$ cat src/rtl/axi_stream_fifo.sv
// Synchronous first-word-fall-through AXI-stream FIFO carrying data/user/dest/tlast per beat.
// Optional store-and-forward packet mode is enabled by defining AXIS_FIFO_PACKET_MODE_EN.
module axi_stream_fifo #(
  parameter int DATA_WIDTH = 32,
  parameter int USER_WIDTH = 32,
  parameter int DEST_WIDTH = 32,
  parameter int DEPTH      = 16
) (
  input  logic                    clock,
  input  logic                    reset,
  input  logic [DATA_WIDTH-1:0]   in_data,
  input  logic [USER_WIDTH-1:0]   in_user,
  input  logic [DEST_WIDTH-1:0]   in_dest,
  input  logic                    in_valid,
  input  logic                    in_tlast,
  output logic                    in_ready,
  output logic [DATA_WIDTH-1:0]   out_data,
  output logic [USER_WIDTH-1:0]   out_user,
  output logic [DEST_WIDTH-1:0]   out_dest,
  output logic                    out_valid,
  output logic                    out_tlast,
  input  logic                    out_ready,
  output logic [$clog2(DEPTH):0]  fill_level,
  output logic                    full,
  output logic                    empty
);

  localparam int AW = $clog2(DEPTH);
  localparam int CW = AW + 1;
  localparam int BW = DATA_WIDTH + USER_WIDTH + DEST_WIDTH + 1;
  localparam logic [CW-1:0] FULL_CNT = CW'(DEPTH);

  if (DEPTH < 2 || (DEPTH & (DEPTH - 1)) != 0) begin : g_bad_depth
    $error("axi_stream_fifo: DEPTH must be a power of two and at least 2");
  end

  logic [BW-1:0]   mem [DEPTH];
  logic [AW-1:0]   wr_ptr_q, wr_ptr_d;
  logic [AW-1:0]   rd_ptr_q, rd_ptr_d;
  logic [CW-1:0]   count_q, count_d;
  logic            in_ready_q, in_ready_d;
  logic            push, pop;
  logic            is_full, is_empty;
  logic [BW-1:0]   head;

  assign is_empty = (count_q == '0);
  assign is_full  = (count_q == FULL_CNT);
  assign head     = mem[rd_ptr_q];

  // in_ready comes straight from a flop; reset only masks it while asserted.
  assign in_ready = in_ready_q && !reset;
  assign push     = in_valid && in_ready;
  assign pop      = out_valid && out_ready;

`ifdef AXIS_FIFO_PACKET_MODE_EN
  logic [CW-1:0] pkt_count_q, pkt_count_d;
  logic          release_q, release_d;
  logic          pkt_in, pkt_out;

  assign pkt_in  = push && in_tlast;
  assign pkt_out = pop && out_tlast;

  always_comb begin
    pkt_count_d = pkt_count_q;
    if (pkt_in && !pkt_out) begin
      pkt_count_d = pkt_count_q + 1'b1;
    end else if (!pkt_in && pkt_out) begin
      pkt_count_d = pkt_count_q - 1'b1;
    end
    // A full FIFO with no complete packet would deadlock, so it releases beats
    // until the partial packet ends or the FIFO runs dry.
    release_d = release_q;
    if (is_full) begin
      release_d = 1'b1;
    end
    if (pkt_out || count_d == '0) begin
      release_d = 1'b0;
    end
  end

  always_ff @(posedge clock) begin
    if (reset) begin
      pkt_count_q <= '0;
      release_q   <= 1'b0;
    end else begin
      pkt_count_q <= pkt_count_d;
      release_q   <= release_d;
    end
  end

  assign out_valid = !reset && !is_empty && (pkt_count_q != '0 || is_full || release_q);
`else
  assign out_valid = !reset && !is_empty;
`endif

  always_comb begin
    wr_ptr_d = wr_ptr_q;
    rd_ptr_d = rd_ptr_q;
    count_d  = count_q;
    if (push) begin
      wr_ptr_d = wr_ptr_q + 1'b1;
    end
    if (pop) begin
      rd_ptr_d = rd_ptr_q + 1'b1;
    end
    case ({push, pop})
      2'b10:   count_d = count_q + 1'b1;
      2'b01:   count_d = count_q - 1'b1;
      default: count_d = count_q;
    endcase
    in_ready_d = (count_d != FULL_CNT);
  end

  always_ff @(posedge clock) begin
    if (reset) begin
      wr_ptr_q   <= '0;
      rd_ptr_q   <= '0;
      count_q    <= '0;
      in_ready_q <= 1'b1;
    end else begin
      wr_ptr_q   <= wr_ptr_d;
      rd_ptr_q   <= rd_ptr_d;
      count_q    <= count_d;
      in_ready_q <= in_ready_d;
    end
  end

  always_ff @(posedge clock) begin
    if (push) begin
      mem[wr_ptr_q] <= {in_tlast, in_dest, in_user, in_data};
    end
  end

  always_comb begin
    {out_tlast, out_dest, out_user, out_data} = '0;
    if (!reset && !is_empty) begin
      {out_tlast, out_dest, out_user, out_data} = head;
    end
  end

  assign fill_level = reset ? '0 : count_q;
  assign full       = !reset && is_full;
  assign empty      = reset || is_empty;

endmodule

$ cat config.mk
export PLATFORM = ihp-sg13g2
export DESIGN_NAME = axi_stream_fifo
export DESIGN_NICKNAME = d
export VERILOG_FILES = /design/src/rtl/axi_stream_fifo.sv
export SDC_FILE = /design/constraint.sdc
export NUM_CORES = 1
export LEC_CHECK = 0
export ABC_AREA = 1
export ABC_CLOCK_PERIOD_IN_PS = 3300
export BUFFER_PORTS_ARGS = -buffer_cell sg13g2_buf_4
export CAP_MARGIN = 5
export CORE_MARGIN = 20
export CORE_UTILIZATION = 25
export CTS_CLUSTER_DIAMETER = 40
export DETAILED_ROUTE_END_ITERATION = 8
export SYNTH_ARGS = -nofsm -noshare
export SYNTH_HDL_FRONTEND = slang
export SYNTH_SLANG_ARGS = --single-unit
$ cat constraint.sdc
create_clock -name clock -period 3.3 [get_ports clock]
set_input_delay 0 -clock clock [delete_from_list [all_inputs] [get_ports clock]]
set_output_delay 0 -clock clock [all_outputs]
set_load 0.02 [all_outputs]
==> After elaboration in Yosys (flattened, before gate mapping) <==
Memories as Yosys holds them, arrays and structs flattened. A register that Yosys moved wholly into a read port is not among the register bits.
Index checks and enable logic that the tools add are counted.
{ "op_classes": {"n_addsub": 4, "n_eq_ne": 4, "muxes": 10, "n_reduce_logical": 9} }
{ "ops": {"columns": ["operator", "count"], "rows": [
  ["$mux W32", 3],
  ["$pmux W5 S2", 1],
  ["$add A4 B1 Y4 const B", 2],
  ["$mux W4", 2],
  ["$add A5 B1 Y5 const B", 1],
  ["$eq A5 B5 Y1 const B", 1],
  ["$logic_and A1 B1 Y1", 5],
  ["$logic_not A5 Y1", 1],
  ["$mux W5", 1],
  ["$ne A5 B5 Y1 const B", 1],
  ["$sub A5 B1 Y5 const B", 1],
  ["$mux W1", 3],
  ["$eq A2 B1 Y1 const B", 1],
  ["$eq A2 B2 Y1 const B", 1],
  ["$logic_not A1 Y1", 2],
  ["$logic_or A1 B1 Y1", 1]
]} }
{ "totals": {"reg_bits": 14, "ram_bits": 1552, "input_bits": 101, "output_inout_bits": 106, "memories": 1} }
{ "mem_list": {"columns": ["memory", "words", "word_bits", "read_ports", "rd_clocked_by_memory_dff", "wr", "line", "text"], "rows": [
  ["mem", 16, 97, 1, 1, 1, "37", "logic [BW-1:0] mem [DEPTH];"]
]} }

==> Depth between registers and ports, before layout <==
Gate-level depths: netlist of run 1.
{ "depth": {"word_depth": 7, "ltp_mapped": 15, "ltp_nobuf": 14} }

==> Worst setup path before layout of run 1 <==
No wires, ideal clock.
{ "synth_path": {"kind": "reg2reg", "from": "reg in_ready_q", "to": "reg in_ready_q", "setup_ns": 0.121, "arrival_ns": 1.105, "path_slack_ns": 2.074, "stages_incl_launch_ff": 14, "path_buffers": 2, "path_cell_list": "dfrbpq_1 > inv_1 > nor2_2 > nand2_2 > buf_8 > nand4_1 > buf_8 > xnor2_1 > nor2b_2 > nor2b_1 > nand2_2 > nand2_1 > nor3_2 > nand2_2"} }
{ "synth_between": {"elab_chain_cells": 5, "elab_cells_between_ends": 6, "classes_between": "eq/ne (3); mux (1); reduce/logical (2)"} }
{ "synth_lines": {"columns": ["element", "line", "text"], "rows": [
  ["from (decl)", "41", "logic in_ready_q, in_ready_d;"],
  ["from (signal assigned)", "124", "in_ready_q <= in_ready_d;"],
  ["$logic_and A1 B1 Y1 (*)", "51", "assign in_ready = in_ready_q && !reset;"],
  ["net in_ready", "16", "output logic in_ready,"],
  ["$logic_and A1 B1 Y1 (*)", "52", "assign push = in_valid && in_ready;"],
  ["$eq A2 B1 Y1 or $eq A2 B2 Y1 (tied branches)", "106", "case ({push, pop})"],
  ["$pmux W5 S2 (*)", "106", null],
  ["$ne A5 B5 Y1 (*)", "111", "in_ready_d = (count_d != FULL_CNT);"]
]} }
The timed path passes the listed nets; every way through them passes the cells marked *.
A chain may end at the register's enable or synchronous reset.

==> flow_summary.toml, run 1 <==
[status]
status = "completed"

[clock_network]
htree_levels = 6
clkSinkCount = 1570
cts_setup_buffers = 0
cts_tree = "done"
clkTransAtPathRegs_ns = 0.02
clockBufferDepth = 4
cts-root-buf = "buf_16"
cts_inserted_buffers = 401
clk-insertion-delay-late_ns = 0.44
cts_resized = 0
ctsHoldBuffers = 111

[route]
drtAntennaViolNets = 0
post_drt_wl_per_cell_um = 27.7
wl_um = 325000
drt_iter0_drc = 2888
viasPerCell = 5.54
vias = 65100
drc = 0
dr.pass1.iters = 5

[logic_synthesis]
syn_area_per_cell_sq_um = 15.9
synth_mux_area_share_pct = 0
synth_compound_area_share_pct = 14.2
yosys.cell_types.count = 28
synth_xor_xnor_area_share_pct = 0.0313
yosys_register_bits = 1570
syn_inst = 8716
synth_comb_area_leader = "simple AND/OR/NAND/NOR gates"
yosys_warnings = 1
syn_area_sq_um = 139000
ys_seq_area_share_pct = 55.3
yosys.area_share.simple_pct = 22.8

[place]
place_ws_ns = 0.912
port_buffers = 206
hpwlAfterDp_um = 242000
place.gp.congestion = 0.492
dpl.cell_count = 10900

[floorplanning]
core_sq_um = 552000
nWellTaps = 0
die_x_um = 786
row_count = 196
die_h_um = 786
die_area_sq_um = 617000
start_util_pct = 25.2
io_pins = 207

[setup_path]
cp.arrival_ns = 2.81
critPathLaunchType = "register"
path_class = "reg2out"
crit_fanout = 8
cp_data_required_time_ns = 3.30
worstSetupEndpointType = "output pin"

[timing]
tightest_slew_ns = 0.771
setup_viol_count_final = 0
final_max_slew_viol_count = 0
fin_tns_setup_ns = 0
max_freq_ghz = 0.355
drv_fanout = 0
slew-limit-headroom_pct = 69.2
finClkSkew_ns = 0.0185
rsz0062_at_grt = "no"
final.period_utilization_pct = 85.3
fin_crit_ns = 2.81
hold_viol_final = 0
finalWorstSetupSlack_ns = 0.485
hold_ws_ns = 0.147

[pwr]
power_density_nw_per_um2 = 342
vdd_drop_max_mv = 18.6
p_leak_nw = 24400

[global_route]
grt_pass1_vias = 66800
grt_pass1_wl_um = 486000
overflow = 0
grt_max_degree = 9
grt.total_usage_pct = 6.55
antenna_found_initial = 3

[cells_and_area]
nFillCells = 35700
final_common_cell = "o21ai_1"
finalNonFillerCells = 11800
layout_common_cells = "o21ai_1, nand2_1, dfrbpq_1, tiehi, buf_1"
syn2layout_area_growth_pct = 29.9
nets = 11600
fin_util_pct = 32.7
final_layout_size_suffix_gt1_share_pct = 8.25

[job]
maxCapViolations = 0

[min_path]
hp-class = "in2reg"
cells by family (layout without fill, tap and decap cells):
logic type                Yosys count  in the layout
and+or+nand+nor                  3820           3820
AOI/OAI and AO/OA                2163           2163
DFF                              1570           1570
buffers and inverters            1159           2632
xor gates and xnor gates            3              3
other                               1           1571
sequential cells by signal, summed over array words and instances (netlist names), named ones only:
name and count:
mem 1552, count_q 5, rd_ptr_q 4, wr_ptr_q 4
in_ready_q 1
worst paths after layout:
path,start,end,slack [ns],cells after the start
setup / recovery,register,out_data[20],0.49,13
hold / removal,in_dest[20],mem[7][84],0.15,4
setup reg to reg,in_ready_q,in_ready_q,1.14,13
hold reg to reg,mem[12][32],mem[12][32],0.28,2
area by class of cell:
cell class / count / area, sq um / share of cell area [%]
antenna: 1 / 5.44 / 0.00302
clock buffer: 552 / 23400 / 13.0
tie: 1570 / 11400 / 6.31
clock inverter: 149 / 1070 / 0.591
sequential: 1570 / 76900 / 42.6
multi-input combinational: 5986 / 51500 / 28.5
inverter: 351 / 1920 / 1.06
timing repair buffer: 1580 / 14300 / 7.90
synthesized netlist by cell type:
cell      instances  area (sq um)
tiehi             1          7.26
nor2b_2           2          25.4
buf_2           323          2930
buf_16            1          45.4
inv_1           346          1880
dfrbpq_1       1570         76900
and2_1            1          9.07
nor3_2            4          65.3
nor2_1           77           559
nor4_2            1          21.8
a21oi_2           2          29.0
a21oi_1         355          3220
nor2_2            6          65.3
nand2_1        1591         11500
nand3_1        1037          9410
nand2b_1       1047          9500
nand2_2          25           272
inv_2             5          36.3
nor2b_1           5          45.4
nand4_1           2          21.8
buf_1           264          1920
o21ai_1        1781         16200
xnor2_1           3          43.5
nor3_1           22           200
buf_8            64          1510
buf_4           156          2260
a221oi_1         10           145
a22oi_1          15           163
metal layers:
layer / vias to the layer above / global-route usage, % / routed length [um]
Metal3: 1094 / 11.2 / 150000
Metal5: - / 0 / 84
Metal4: 8 / 0.0589 / 7640
Metal1: 34400 / - / -
Metal2: 29600 / 15.3 / 168000
per-stage QoR:
stage	power, mW	instance area (sq um)
after global routing	63.2	180000
after floorplan	29.5	150000
final	61.8	181000
after global placement	30.5	154000
after CTS	61.9	180000
after detailed placement	30.5	154000
where the power goes:
group	switching [mW]	total, mW	internal (mW)
Sequential	0.329	27.4	27.1
Clock	8.46	31.3	22.8
Combinational	1.87	3.02	1.15
Total	10.7	61.8	51.1
worst max-delay path, stage by stage, from the launching register on:
cell	delay, ns
dfrbpq_1	0.26
buf_1	0.26
buf_1	0.27
buf_1	0.18
buf_1	0.19
buf_1	0.21
buf_1	0.20
buf_1	0.20
nand2b_1	0.09
nand3_1	0.05
nand3_1	0.10
nand3_1	0.07
a21oi_1	0.14
buf_4	0.13
Note: power is estimated with default switching activity, not from simulation.
==> run 2, diff against run 1 <==
--- a/constraint.sdc
+++ b/constraint.sdc
@@ -3,2 +3,2 @@
 set_output_delay 0 -clock clock [all_outputs]
-set_load 0.02 [all_outputs]
+set_load 0.05 [all_outputs]
==> flow_summary.toml, run 2 (same netlist as run 1, synthesis figures left out) <==
[place]
port_buffers = 206
hpwlAfterDp_um = 245000
place.gp.congestion = 0.491
dpl.cell_count = 10900
place_ws_ns = 0.925

[status]
status = "finished with violations"
violations = "fanout limit"

[clock_network]
cts-root-buf = "buf_16"
cts_inserted_buffers = 403
htree_levels = 6
clkSinkCount = 1570
clk-insertion-delay-late_ns = 0.45
ctsHoldBuffers = 116
clkTransAtPathRegs_ns = 0.02
clockBufferDepth = 4
cts_resized = 0
cts_setup_buffers = 0
cts_tree = "done"

[pwr]
p_leak_nw = 24400
switchingPower_mw = 11.0
power_density_nw_per_um2 = 343
combPwrFrac_pct = 5.2
internal-power_mw = 51.0
sw_frac_of_total_pct = 17.7
clkPwrFrac_pct = 50.6
power_frac_seq_pct = 44.2
vdd_drop_max_mv = 12.6

[setup_path]
cpMaxStageDelayCell = "dfrbpq_1"
cp_top_family = "buffers and inverters"
r2r_end = "in_ready_q"
cp_cell_sequence = "buf_8, buf_1, buf_1, buf_1, buf_1, buf_1, buf_1, buf_1, a21oi_1, nor3_1, nor2_1, o21ai_1, a21oi_1, buf_4"
crit_fanout = 8
max_stage_delay_ns = 0.27
worstReg2RegStart = "in_ready_q"
cp.arrival_ns = 2.82
cp_data_required_time_ns = 3.30
ff2ff_setup_slack_ns = 1.10
critPathLaunchType = "register"
reg2reg_depth = 13
path_class = "reg2out"
path_common_cell = "buf_1"
worstSetupEndpointType = "output pin"
cp_num_buf_inv = 9

[timing]
hold_viol_final = 0
final_max_slew_viol_count = 0
setup_viol_count_final = 0
tightest_slew_ns = 0.464
fin_tns_setup_ns = 0
finClkSkew_ns = 0.0227
max_freq_ghz = 0.354
rsz0062_at_grt = "no"
finalWorstSetupSlack_ns = 0.478
hold_ws_ns = 0.159
drv_fanout = 1
slew-limit-headroom_pct = 81.5
final.period_utilization_pct = 85.5
fin_crit_ns = 2.82

[global_route]
overflow = 0
grt.total_usage_pct = 6.57
grt_pass1_vias = 66000
use_metal3_pct = 11.2
metal4_usage_pct = 0.0308
antenna_found_initial = 3
grt_pass1_wl_um = 486000
grt_max_degree = 9
gr-usage-metal2_pct = 15.4
busiest_layer = "Metal2"

[floorplanning]
core_sq_um = 552000
row_count = 196
die_h_um = 786
die_x_um = 786
nWellTaps = 0
start_util_pct = 25.2
io_pins = 207
die_area_sq_um = 617000

[cells_and_area]
largest_reg_flops = 1552
reg_top3 = "mem x1552, count_q x5"
finalNonFillerCells = 11800
fin_util_pct = 32.7
regMostFlops = "mem"
final_layout_size_suffix_gt1_share_pct = 8.25
syn2layout_area_growth_pct = 30.0
layout_common_cells = "o21ai_1, nand2_1, dfrbpq_1, tiehi, buf_1"
final_common_cell = "o21ai_1"
nets = 11600

[route]
drt_iter0_drc = 2901
wl_um = 327000
post_drt_wl_per_cell_um = 27.8
dr.pass1.iters = 5
drtAntennaViolNets = 0
vias = 64900
viasPerCell = 5.52
drc = 0

[job]
maxCapViolations = 0

[min_path]
hp-class = "in2reg"
hold_end = "mem[6][34]"
hold-path-cell-count = 4
hold_start = "in_user[2]"
run 2: power by group through the flow:
stage / clock network (mW) / registers, mW / logic [mW]
finish: 31.4 / 27.4 / 3.20
global route: 32.3 / 27.5 / 3.60
floorplan: 0 / 27.5 / 2.13
detailed placement: 0 / 27.6 / 3.10
global placement: 0 / 27.6 / 3.06
CTS: 31.4 / 27.4 / 3.21
run 2: final cells by class:
| class | instances | area (sq um) |
|---|---|---|
| clock inverters | 159 | 1210 |
| repair buffers | 1586 | 14400 |
| multi-input cells | 5986 | 51500 |
| flip-flops and latches | 1570 | 76900 |
| inverters | 351 | 1920 |
| tie cells | 1570 | 11400 |
| clock buffers | 542 | 23300 |
| fillers | 35700 | 372000 |
| diodes | 1 | 5.44 |
run 2: worst max-delay path by stage:
stage / end / slack [ns] / cells past startpoint
floorplan: out_dest[22] / 1.85 / 8
global placement: out_dest[20] / 0.92 / 11
detailed placement: out_data[8] / 0.93 / 10
CTS: out_data[8] / 0.30 / 10
global route: out_data[19] / 0.12 / 14
finish: out_data[3] / 0.48 / 14
run 2: worst min-delay path: stages:
cell           delay (ns)
dlygate4sd3_1        0.36
buf_4                0.08
inv_1                0.05
o21ai_1              0.06
run 2: metal layers:
| layer | vias up | wire (um) |
|---|---|---|
| Metal5 | - | 32 |
| Metal4 | 4 | 6480 |
| Metal3 | 972 | 150000 |
| Metal2 | 29600 | 171000 |
| Metal1 | 34400 | - |
run 2: per-stage QoR:
stage | power [mW] | cell area, sq um
4_1_cts | 62.1 | 181000
3_3_place_gp | 30.7 | 154000
2_1_floorplan | 29.6 | 150000
5_1_grt | 63.4 | 181000
6_report | 62.0 | 181000
3_5_place_dp | 30.7 | 154000
